[src/rtl/xor_accum_unit.sv]
// Registered XOR/XNOR and running XOR-checksum engine with valid/ready handshakes.
// Each accepted beat pushes exactly one result into a DEPTH-entry output FIFO.
module xor_accum_unit #(
  parameter int WIDTH = 8,
  parameter int DEPTH = 4,
  parameter int CNT_W = 8
) (
  input  logic             CLK,
  input  logic             RST_N,
  input  logic             in_valid,
  output logic             in_ready,
  input  logic [WIDTH-1:0] in_a,
  input  logic [WIDTH-1:0] in_b,
  input  logic [1:0]       in_mode,
  output logic             out_valid,
  input  logic             out_ready,
  output logic [WIDTH-1:0] out_y,
  output logic             out_parity,
  output logic [CNT_W-1:0] acc_count
);

  localparam int PW = (DEPTH > 1) ? $clog2(DEPTH) : 1;
  localparam int CW = $clog2(DEPTH) + 1;

  localparam logic [1:0] MODE_XOR   = 2'b00;
  localparam logic [1:0] MODE_XNOR  = 2'b01;
  localparam logic [1:0] MODE_ACCUM = 2'b10;
  localparam logic [1:0] MODE_RDCLR = 2'b11;

  localparam logic [CW-1:0]    FULL_CNT = CW'(DEPTH);
  localparam logic [CNT_W-1:0] CNT_MAX  = '1;

  logic [WIDTH-1:0] r_mem [DEPTH];
  logic [PW-1:0]    r_wr_ptr;
  logic [PW-1:0]    r_rd_ptr;
  logic [CW-1:0]    r_count;
  logic [WIDTH-1:0] r_acc;
  logic [CNT_W-1:0] r_acc_count;
  logic             r_en;

  logic             w_full;
  logic             w_empty;
  logic             w_push;
  logic             w_pop;
  logic [WIDTH-1:0] w_result;
  logic [WIDTH-1:0] w_acc_next;

  assign w_full  = (r_count == FULL_CNT);
  assign w_empty = (r_count == '0);

  // r_en keeps in_ready low during reset and until the first edge after release
  assign in_ready  = r_en & ~w_full;
  assign out_valid = ~w_empty;
  assign w_push    = in_valid & in_ready;
  assign w_pop     = out_valid & out_ready;

  always_comb begin
    w_result   = in_a ^ in_b;
    w_acc_next = r_acc;
    case (in_mode)
      MODE_XOR:   w_result = in_a ^ in_b;
      MODE_XNOR:  w_result = ~(in_a ^ in_b);
      MODE_ACCUM: begin
        w_acc_next = r_acc ^ in_a ^ in_b;
        w_result   = w_acc_next;
      end
      MODE_RDCLR: begin
        w_result   = r_acc;
        w_acc_next = '0;
      end
      default:    w_result = in_a ^ in_b;
    endcase
  end

  // Storage is not reset; the empty gate on out_y hides stale contents
  always_ff @(posedge CLK) begin
    if (w_push) r_mem[r_wr_ptr] <= w_result;
  end

  always_ff @(posedge CLK or negedge RST_N) begin
    if (!RST_N) begin
      r_en     <= 1'b0;
      r_wr_ptr <= '0;
      r_rd_ptr <= '0;
      r_count  <= '0;
    end else begin
      r_en <= 1'b1;
      if (w_push) r_wr_ptr <= r_wr_ptr + PW'(1);
      if (w_pop)  r_rd_ptr <= r_rd_ptr + PW'(1);
      case ({w_push, w_pop})
        2'b10:   r_count <= r_count + CW'(1);
        2'b01:   r_count <= r_count - CW'(1);
        default: r_count <= r_count;
      endcase
    end
  end

  always_ff @(posedge CLK or negedge RST_N) begin
    if (!RST_N) begin
      r_acc       <= '0;
      r_acc_count <= '0;
    end else if (w_push) begin
      r_acc <= w_acc_next;
      if (in_mode == MODE_ACCUM) begin
        if (r_acc_count != CNT_MAX) r_acc_count <= r_acc_count + CNT_W'(1);
      end else if (in_mode == MODE_RDCLR) begin
        r_acc_count <= '0;
      end
    end
  end

  assign out_y      = w_empty ? '0 : r_mem[r_rd_ptr];
  assign out_parity = ^out_y;
  assign acc_count  = r_acc_count;

endmodule

[config.mk]
export PLATFORM = ihp-sg13g2
export DESIGN_NAME = xor_accum_unit
export DESIGN_NICKNAME = d
export VERILOG_FILES = /design/src/rtl/xor_accum_unit.sv
export SDC_FILE = /design/constraint.sdc
export NUM_CORES = 1
export LEC_CHECK = 0
export ABC_CLOCK_PERIOD_IN_PS = 2400
export BUFFER_PORTS_ARGS = -buffer_cell sg13g2_buf_4
export CELL_PAD_IN_SITES_DETAIL_PLACEMENT = 0
export CELL_PAD_IN_SITES_GLOBAL_PLACEMENT = 1
export CORE_MARGIN = 20
export CORE_UTILIZATION = 43
export DETAILED_ROUTE_END_ITERATION = 7
export PLACE_DENSITY = 0.75
export SKIP_CTS_REPAIR_TIMING = 1
export SLEW_MARGIN = 40
export SYNTH_ARGS = -nofsm -noshare
export SYNTH_HDL_FRONTEND = slang
export SYNTH_SLANG_ARGS = --single-unit
[constraint.sdc]
create_clock -name CLK -period 2.4 [get_ports CLK]
set_input_delay 0.24 -clock CLK [delete_from_list [all_inputs] [get_ports CLK]]
set_output_delay 0.24 -clock CLK [all_outputs]
set_load 0.1 [all_outputs]
==> results of run 1 <==
==> power by group <==
group	total (uW)	switching [uW]	internal (uW)
Clock	332	193	138
Combinational	2020	1290	735
Sequential	1970	189	1780
Total	4330	1670	2660
==> cell usage after synthesis (all sizes together) <==
cell,instances,share of area (%)
a21o,1,0.22
a21oi,17,2.7
a221oi,8,2.0
a22oi,1,0.19
and2,10,1.6
and3,2,0.44
and4,1,0.25
buf,20,7.4
dfrbpq,56,47
inv,10,0.93
mux4,8,5.2
nand2,57,7.1
nand2b,2,0.31
nand3,3,0.47
nand4,8,1.5
nor2,12,1.6
nor2b,9,1.4
nor3,12,2.2
nor4,2,0.37
o21ai,57,8.9
or2,9,1.4
tiehi,1,0.12
xnor2,27,6.7
==> worst max path at each step <==
stage / startpoint / endpoint / slack (ns) / cells past startpoint
final: r_rd_ptr[0] / out_parity / 0.47 / 7
after global routing: r_rd_ptr[0] / out_parity / 0.36 / 7
after CTS: r_rd_ptr[0] / out_parity / 0.44 / 7
after detailed placement: r_rd_ptr[0] / out_parity / 0.72 / 7
after global placement: r_rd_ptr[0] / out_parity / 0.76 / 7
after floorplan: r_rd_ptr[0] / out_parity / 0.70 / 6
==> cell usage in the layout (no fill, tap or decap), drive strengths merged, types with 9 or more instances in the layout <==
cell,instances
buf,74
dfrbpq,56
nand2,57
o21ai,57
nor2b,9
inv,10
and2,10
nor2,12
xnor2,27
tiehi,33
nor3,12
or2,9
a21oi,17
==> state kept, by name (all words and copies together), names as in the netlist <==
| name | flops |
|---|---|
| r_mem | 32 |
| acc_count | 8 |
| r_acc | 8 |
| r_count | 3 |
| r_rd_ptr | 2 |
| r_wr_ptr | 2 |
| r_en | 1 |
==> logic make-up (layout without fill, tap and decap cells) <==
logic type,Yosys count,in the layout,share of synthesized area (%)
flip-flops,56,56,47.0
multiplexers,8,8,5.23
AND/OR/NAND/NOR,127,127,18.6
other,1,33,0.124
AO/OA/AOI/OAI,84,84,14.0
buffers and inverters,30,84,8.31
XOR/XNOR,27,27,6.72
==> cell type report <==
class                           count  area share, %
Sequential cell                    56           42.0
Inverter                           10          0.834
Timing Repair Buffer               65           11.7
Clock buffer                        9           2.00
Tie cell                           33           3.67
Multi-Input combinational cell    246           39.8
==> through the flow <==
step | setup slack, ns | hold slack, ns
6_report | 0.469 | 0.173
3_3_place_gp | 0.762 | 0.274
3_5_place_dp | 0.717 | 0.275
5_1_grt | 0.360 | 0.156
4_1_cts | 0.444 | 0.166
2_1_floorplan | 0.701 | 0.262
==> layer usage <==
layer | wire, um | GRT usage [%]
Metal2 | 5020 | 13.7
Metal3 | 4530 | 9.17
Metal4 | 72 | 0
Metal5 | 0 | 0
==> worst max-delay path: cells and delay by family (launching register included) <==
kind / cells / cell delay, ns
xor gates and xnor gates: 3 / 0.33
buffers and inverters: 2 / 0.50
DFF: 1 / 0.21
muxes: 1 / 0.34
and+or+nand+nor: 1 / 0.07
==> flow_summary.ini, run 1 <==
[run_status]
run_status = complete, no violations

[global_routing]
total_grt_overflow = 0
grt_pass1_vias = 2516
wire_length_of_the_first_global_routing_pass_mm = 15.6
grt_usage_pct = 5.59
pin_count_of_the_biggest_net_entering_global_routing = 9
number_of_antenna_violations_at_the_first_check_in_global_routing = 0

[floorplanning]
die_w_um = 156
core.rowCount = 30
starting_utilization_of_the_core_area_pct = 44.3
core_mm2 = 0.0132
die_outline_area_mm2 = 0.0245
die-height_um = 156
ios = 41
floorplan.tapcells = 0

[final_layout]
antenna_diode_count = 0
final-instance-count-excl-fill = 419
fraction_of_the_core_area_covered_by_cells_at_the_end_of_the_flow_pct = 49.5
multi_input_area_mm2 = 0.00260
fillers = 775
layout.area.seq_mm2 = 0.00274
finish.net_count = 443
area_delta_synth_final_pct = 11.9
post-route-cell-area_mm2 = 0.00653
layout-drive-gt1-share_pct = 12.9

[setup_path]
path_cells = buf_1 -> mux4_1 -> xnor2_1 -> xnor2_1 -> xnor2_1 -> nor2_1 -> buf_4
rr_worst_depth = 7
crit-reg2reg-capture = r_mem[1][1]
cp_slowest_stage_delay_ns = 0.34
worstPathRequired_ns = 2.16
critPathSlowestCell = mux4_1
timing_worst_setup_path_type = flip-flop to output pin
worstReg2RegStart = r_count[1]
worstSetupEndpointType = output pin
cp.arrival_ns = 1.69
cp_startpoint_kind = flip-flop
worst_path_max_fanout = 8
rrSetupSlack_ns = 0.97
crit_top_cell = xnor2_1

[placed_design]
place.detailed.instances = 410
dp_hpwl_mm = 7.62
globalplace.congestion = 0.500
placement.cell_area_mm2 = 0.00640
io_buffer_count = 40

[clocking]
cts_root_buf = buf_4
tritoncts = built
tritoncts_num_sinks = 56
cts_clk_pin_slew_worst_paths_ns = 0.05
clock_latency_reported_for_the_late_side_of_the_worst_skew_pair_ns = 0.24
cts_buffers = 9
cts.htree.levels = 3
cts_buffer_depth = 2

[logic_synthesis]
syn_area_mm2 = 0.00583
post_synth.cell_area_avg_um2 = 17.5
synth-seq-area-share_pct = 47.0
syn-instance-count = 333
synth.yosys.warnings = 1
yosysUniqueCellTypes = 30
register_bit_count_reported_by_yosys = 56

[drt]
route.detailed.drc = 0
wl_mm = 9.62
detailedRoute.firstIterationViolations = 114
vias = 2470
via_per_inst = 5.89
ant_nets = 0
1st_pass_router_iterations = 4
routedWlPerCell_um = 23.0

[timing]
layout_min_cycle_time_ns = 1.93
timing.fmax_mhz = 518
final-max-slew-violation-count = 0
final_critical_path_share_of_the_clock_period_pct = 80.5
timing.final.setup_violations = 0
relSlewSlack_pct = 81.8
fin_setup_tns_ns = 0
fanout_violations = 0
timing_hold_violations_final = 0
post_route_clock_skew_ns = 0.00472
tightestPinTransition_ns = 0.455
rsz_0062_raised_after_global_routing = no

[min_path]
worstHoldPathType = input pin to flip-flop
whs_endpoint = r_acc[6]
start_point_of_the_worst_hold_path = in_mode[0]
hold_path_depth = 2

[pwr]
totalPowerFinal_uw = 4330
p_leak_uw = 0.446
max-vdd-ir-drop_uv = 14100
power_per_cell_area_mw_per_mm2 = 663

[flow_run]
cap_viol_max_count = 0
(Power assumes the default switching activity.)
==> run 2, diff against run 1 <==
--- a/config.mk
+++ b/config.mk
@@ -5,14 +5,15 @@
 export SDC_FILE = /design/constraint.sdc
 export NUM_CORES = 1
 export LEC_CHECK = 0
-export ABC_CLOCK_PERIOD_IN_PS = 2400
+export ABC_AREA = 1
+export ABC_CLOCK_PERIOD_IN_PS = 1900
 export BUFFER_PORTS_ARGS = -buffer_cell sg13g2_buf_4
 export CELL_PAD_IN_SITES_DETAIL_PLACEMENT = 0
 export CELL_PAD_IN_SITES_GLOBAL_PLACEMENT = 1
 export CORE_MARGIN = 20
 export CORE_UTILIZATION = 43
 export DETAILED_ROUTE_END_ITERATION = 7
-export PLACE_DENSITY = 0.75
+export PLACE_DENSITY = 0.76
 export SKIP_CTS_REPAIR_TIMING = 1
 export SLEW_MARGIN = 40
 export SYNTH_ARGS = -nofsm -noshare
==> constraint.sdc (replaced) <==
create_clock -name CLK -period 1.9 [get_ports CLK]
set_input_delay 0.19 -clock CLK [delete_from_list [all_inputs] [get_ports CLK]]
set_output_delay 0.19 -clock CLK [all_outputs]
set_load 0.1 [all_outputs]
==> flow_summary.ini, run 2 <==
[floorplanning]
floorplan.tapcells = 0
die_w_um = 156
die_outline_area_mm2 = 0.0243
die-height_um = 156
starting_utilization_of_the_core_area_pct = 45.6
core.rowCount = 29
ios = 41
core_mm2 = 0.0127

[logic_synthesis]
cell_type_with_the_highest_aggregate_area_in_the_netlist = dfrbpq_1
post_synth.cell_area_avg_um2 = 16.0
yosys.area_share.simple_pct = 24.9
synthesized_area_fraction_occupied_by_ao_oa_aoi_and_oai_cells_pct = 5.72
synth.yosys.warnings = 1
yosys-top-cells-area = dfrbpq_1, nand2_1, mux2_1
ys_top_cells_by_count = nand2_1, dfrbpq_1, inv_1
dominantRegCellSynth = dfrbpq_1
synth_mux_area_share_pct = 8.79
synth_largest_type_area_fraction_pct = 47.5
syn_area_mm2 = 0.00578
yosysUniqueCellTypes = 25
syn-instance-count = 360
yosys.area_share.xor_xnor_pct = 6.28
synth.most_common_cell = nand2_1
synth-seq-area-share_pct = 47.5
register_bit_count_reported_by_yosys = 56
synth_comb_area_leader = simple AND/OR/NAND/NOR gates

[setup_path]
worst_path_dominant_cell_family = simple AND/OR/NAND/NOR gates
cp_startpoint_kind = flip-flop
worstPathRequired_ns = 1.71
critical_path_buf_inv_count = 3
cp.arrival_ns = 1.50
cp_slowest_stage_delay_ns = 0.25
worstSetupEndpointType = output pin
crit_top_cell = nand2_1
worst_path_max_fanout = 7
critPathSlowestCell = dfrbpq_1
path_cells = nor2_2 -> nand2b_1 -> buf_1 -> nand3_1 -> buf_1 -> a21oi_1 -> nand2_1 -> nand2_1 -> nand2_1 -> nand2_1 -> buf_4
timing_worst_setup_path_type = flip-flop to output pin

[pwr]
max-vdd-ir-drop_uv = 9770
internal-power_uw = 3400
power_per_cell_area_mw_per_mm2 = 838
clkPwrFrac_pct = 7.3
power_switching_share_pct = 39.6
power.combinational.fraction_pct = 47.9
pwr-share-seq_pct = 44.8
net-switching-power_uw = 2230
p_leak_uw = 0.404

[drt]
wl_metal2_mm = 4.74
ant_nets = 0
via_per_inst = 5.42
metal4_length_um = 69
wl_mm = 9.37
detailedRoute.firstIterationViolations = 77
wl_metal3_mm = 4.56
vias = 2467
routedWlPerCell_um = 20.6
route.detailed.drc = 0
1st_pass_router_iterations = 4

[clocking]
tritoncts_num_sinks = 56
cts_clk_pin_slew_worst_paths_ns = 0.05
cts.htree.levels = 3
tritoncts = built
cts_root_buf = buf_4
clock_latency_reported_for_the_late_side_of_the_worst_skew_pair_ns = 0.23
cts_buffer_depth = 2
cts_buffers = 9

[final_layout]
final-instance-count-excl-fill = 455
most-common-layout-cells = nand2_1, dfrbpq_1, buf_4
largest_register_ffs = 32
fillers = 731
area_delta_synth_final_pct = 16.3
finish.net_count = 479
layout-drive-gt1-share_pct = 16.0
fraction_of_the_core_area_covered_by_cells_at_the_end_of_the_flow_pct = 53.0
mostFrequentLayoutCell = nand2_1
largest_register = r_mem
antenna_diode_count = 0

[placed_design]
io_buffer_count = 40
post-place-ws_ns = 0.437
dp_hpwl_mm = 7.75
globalplace.congestion = 0.501
place.detailed.instances = 444

[global_routing]
total_grt_overflow = 0
pin_count_of_the_biggest_net_entering_global_routing = 9
number_of_antenna_violations_at_the_first_check_in_global_routing = 0
grt_usage_pct = 5.49
grtUsagemetal3_pct = 9.62
groute.layer.metal4.usage_pct = 0
grt_most_used_layer = Metal2
metal2_usage_pct = 12.7
wire_length_of_the_first_global_routing_pass_mm = 15.4
grt_pass1_vias = 2618

[timing]
fanout_violations = 0
rsz_0062_raised_after_global_routing = no
final_critical_path_share_of_the_clock_period_pct = 88.8
tightestPinTransition_ns = 0.262
final-max-slew-violation-count = 0
holdWs_ns = 0.168
relSlewSlack_pct = 89.5
timing.final.setup_violations = 0
timing.final.ws_setup_ns = 0.212
layout_min_cycle_time_ns = 1.69
timing_hold_violations_final = 0
post_route_clock_skew_ns = 0.00767
fin_setup_tns_ns = 0
timing.fmax_mhz = 593

[min_path]
worstHoldPathType = input pin to asynchronous set/reset pin

[run_status]
run_status = complete, no violations

[flow_run]
cap_viol_max_count = 0
run 2: cell types whose count changed in the layout (fill, tap and decap cells not counted), moves of 10 or more:
cell | previous run | this run
and2_1 | 10 | 0
mux2_1 | 0 | 28
nand3_1 | 3 | 24
o21ai_1 | 57 | 17
inv_1 | 10 | 31
nand2_1 | 57 | 83
run 2: kinds of logic (layout without fill, tap and decap cells):
logic type             after synthesis  count (layout)
buffers and inverters               45             108
multiplexers                        28              28
AO/OA/AOI/OAI                       35              35
AND/OR/NAND/NOR                    170             170
flip-flops                          56              56
other                                1              33
XOR/XNOR                            25              25
run 2: area by class of cell:
cell class | count | area [um2] | area share (%)
multi-input cells | 258 | 2640 | 39.3
inverters | 36 | 216 | 3.21
clock buffers | 9 | 131 | 1.94
repair buffers | 63 | 749 | 11.2
flip-flops and latches | 56 | 2740 | 40.8
tie cells | 33 | 240 | 3.56
run 2: power by group through the flow:
stage | logic (uW) | clock network [uW] | registers, uW
after floorplan | 2000 | 0 | 2500
after CTS | 2720 | 427 | 2530
after global placement | 2680 | 0 | 2540
after global routing | 2950 | 463 | 2570
after detailed placement | 2710 | 0 | 2560
final | 2700 | 411 | 2520
run 2: metrics by stage:
stage | power, uW | area, um2
floorplan | 4500 | 6010
global placement | 5220 | 6570
detailed placement | 5270 | 6570
CTS | 5680 | 6700
global route | 5980 | 6720
finish | 5630 | 6720
run 2: path summary, 6_finish.rpt:
kind	from	end	slack (ns)	cells past startpoint
setup / recovery	r_count[0]	out_parity	0.21	11
hold / removal	RST_N	acc_count[0]	0.17	1
setup reg to reg	r_count[0]	r_acc[3]	0.47	9
hold reg to reg	r_mem[3][0]	r_mem[3][0]	0.30	2
max in group asynchronous	RST_N	r_rd_ptr[0]	1.40	2
min in group CLK	in_mode[0]	acc_count[7]	0.20	4
run 2: metal layers:
layer | share of wire [%] | vias up
Metal1 | - | 1371
Metal4 | 0.74 | 0
Metal3 | 49 | 18
Metal2 | 51 | 1078
Metal5 | 0 | -
==> run 3, diff against run 2 <==
--- a/config.mk
+++ b/config.mk
@@ -8,12 +8,10 @@
 export ABC_AREA = 1
 export ABC_CLOCK_PERIOD_IN_PS = 1900
 export BUFFER_PORTS_ARGS = -buffer_cell sg13g2_buf_4
-export CELL_PAD_IN_SITES_DETAIL_PLACEMENT = 0
-export CELL_PAD_IN_SITES_GLOBAL_PLACEMENT = 1
 export CORE_MARGIN = 20
 export CORE_UTILIZATION = 43
 export DETAILED_ROUTE_END_ITERATION = 7
-export PLACE_DENSITY = 0.76
+export PLACE_DENSITY = 0.63
 export SKIP_CTS_REPAIR_TIMING = 1
 export SLEW_MARGIN = 40
 export SYNTH_ARGS = -nofsm -noshare
==> flow_summary.ini, run 3 (synthesized netlist as in run 2, its figures left out) <==
[setup_path]
worst_path_dominant_cell_family = simple AND/OR/NAND/NOR gates
worst_path_max_fanout = 8
worstSetupEndpointType = output pin
cp.arrival_ns = 1.52
cp_startpoint_kind = flip-flop
critPathLaunch = r_rd_ptr[0]
path_cells = buf_1 -> nand2_1 -> nand3_1 -> nand3_1 -> nand2_1 -> nand2_1 -> xnor2_1 -> nand2_1 -> nand2_1 -> buf_4
worstPathRequired_ns = 1.71
crit_top_cell = nand2_1
critical_path_buf_inv_count = 2
worstReg2RegStart = r_count[0]
critPathSlowestCell = dfrbpq_1
timing_worst_setup_path_type = flip-flop to output pin
cp_slowest_stage_delay_ns = 0.28

[placed_design]
dp_hpwl_mm = 7.59
placement.cell_area_mm2 = 0.00657
post-place-ws_ns = 0.416
io_buffer_count = 40
globalplace.congestion = 0.517

[final_layout]
layout-drive-gt1-share_pct = 16.4
post-route-cell-area_mm2 = 0.00670
mostFrequentLayoutCell = nand2_1
largest_register = r_mem
most-common-layout-cells = nand2_1, dfrbpq_1, buf_4
area_delta_synth_final_pct = 16.0
largest_register_ffs = 32
multi_input_area_mm2 = 0.00264
fillers = 744
finish.net_count = 476
layout.area.seq_mm2 = 0.00274
antenna_diode_count = 0

[timing]
timing_hold_violations_final = 0
holdWs_ns = 0.157
relSlewSlack_pct = 90.7
fanout_violations = 0
fin_setup_tns_ns = 0
post_route_clock_skew_ns = 0.00761
rsz_0062_raised_after_global_routing = no
layout_min_cycle_time_ns = 1.71
tightestPinTransition_ns = 0.234
timing.final.setup_violations = 0
final_critical_path_share_of_the_clock_period_pct = 89.9
timing.fmax_mhz = 585
final-max-slew-violation-count = 0
timing.final.ws_setup_ns = 0.191

[floorplanning]
floorplan.tapcells = 0
ios = 41
core.rowCount = 29
starting_utilization_of_the_core_area_pct = 45.6
die_outline_area_mm2 = 0.0243
die-height_um = 156
core_mm2 = 0.0127
die_w_um = 156

[drt]
wl_mm = 9.42
routedWlPerCell_um = 20.8
vias = 2516
1st_pass_router_iterations = 4
route.detailed.drc = 0
ant_nets = 0
detailedRoute.firstIterationViolations = 92
via_per_inst = 5.57

[clocking]
tritoncts = built
tritoncts_num_sinks = 56
clock_latency_reported_for_the_late_side_of_the_worst_skew_pair_ns = 0.23
cts_buffers = 9
cts.htree.levels = 3
cts_root_buf = buf_4
cts_clk_pin_slew_worst_paths_ns = 0.05
cts_buffer_depth = 2

[pwr]
totalPowerFinal_uw = 5630
max-vdd-ir-drop_uv = 16000
power_per_cell_area_mw_per_mm2 = 840
p_leak_uw = 0.404

[run_status]
run_status = complete, no violations

[flow_run]
cap_viol_max_count = 0

[global_routing]
grt_usage_pct = 5.59
grt_pass1_vias = 2661
number_of_antenna_violations_at_the_first_check_in_global_routing = 0
wire_length_of_the_first_global_routing_pass_mm = 15.7
pin_count_of_the_biggest_net_entering_global_routing = 9
total_grt_overflow = 0

[min_path]
worstHoldPathType = input pin to asynchronous set/reset pin
run 3: changes by cell type in the layout (fill, tap and decap cells not counted):
cell	previous run	this run
buf_2	1	2
buf_1	22	18
run 3: area by class of cell:
cell class	count	share of cell area [%]
flip-flops and latches	56	40.9
tie cells	33	3.57
repair buffers	60	10.9
inverters	36	3.22
clock buffers	9	1.95
multi-input cells	258	39.4
run 3: final timing paths:
check                               end  slack, ns  depth (start not counted)
max reg2reg                    r_acc[6]       0.54                          8
min                        acc_count[7]       0.16                          1
min in group CLK            r_wr_ptr[0]       0.20                          3
max                          out_parity       0.19                         10
max in group asynchronous    r_count[1]       1.34                          3
min reg2reg                    r_acc[0]       0.31                          2
run 3: power breakdown:
| part | switching [uW] | total (uW) | internal, uW |
|---|---|---|---|
| logic | 1770 | 2700 | 931 |
| clock network | 238 | 414 | 175 |
| registers | 233 | 2510 | 2280 |
| total | 2240 | 5630 | 3390 |
run 3: routing by layer:
metal / vias up / wire, um / GRT usage (%)
Metal2: 1121 / 4650 / 13.2
Metal3: 29 / 4620 / 9.61
Metal4: 0 / 155 / 0
Metal1: 1366 / - / -
Metal5: - / 0 / 0
run 3: worst register-to-register path, stage by stage, from the launching register on:
cell      delay, ns
dfrbpq_1       0.24
nor2_2         0.08
a21oi_2        0.08
nand2_2        0.13
nor2b_2        0.15
buf_1          0.18
buf_1          0.18
a21oi_1        0.09
nor3_1         0.10
run 3: through the flow:
stage | util [%] | instances
after floorplan | - | 392
after global placement | 51.8 | 443
after detailed placement | 51.8 | 443
after CTS | 52.8 | 452
after global routing | 52.8 | 452
final | 52.8 | 452
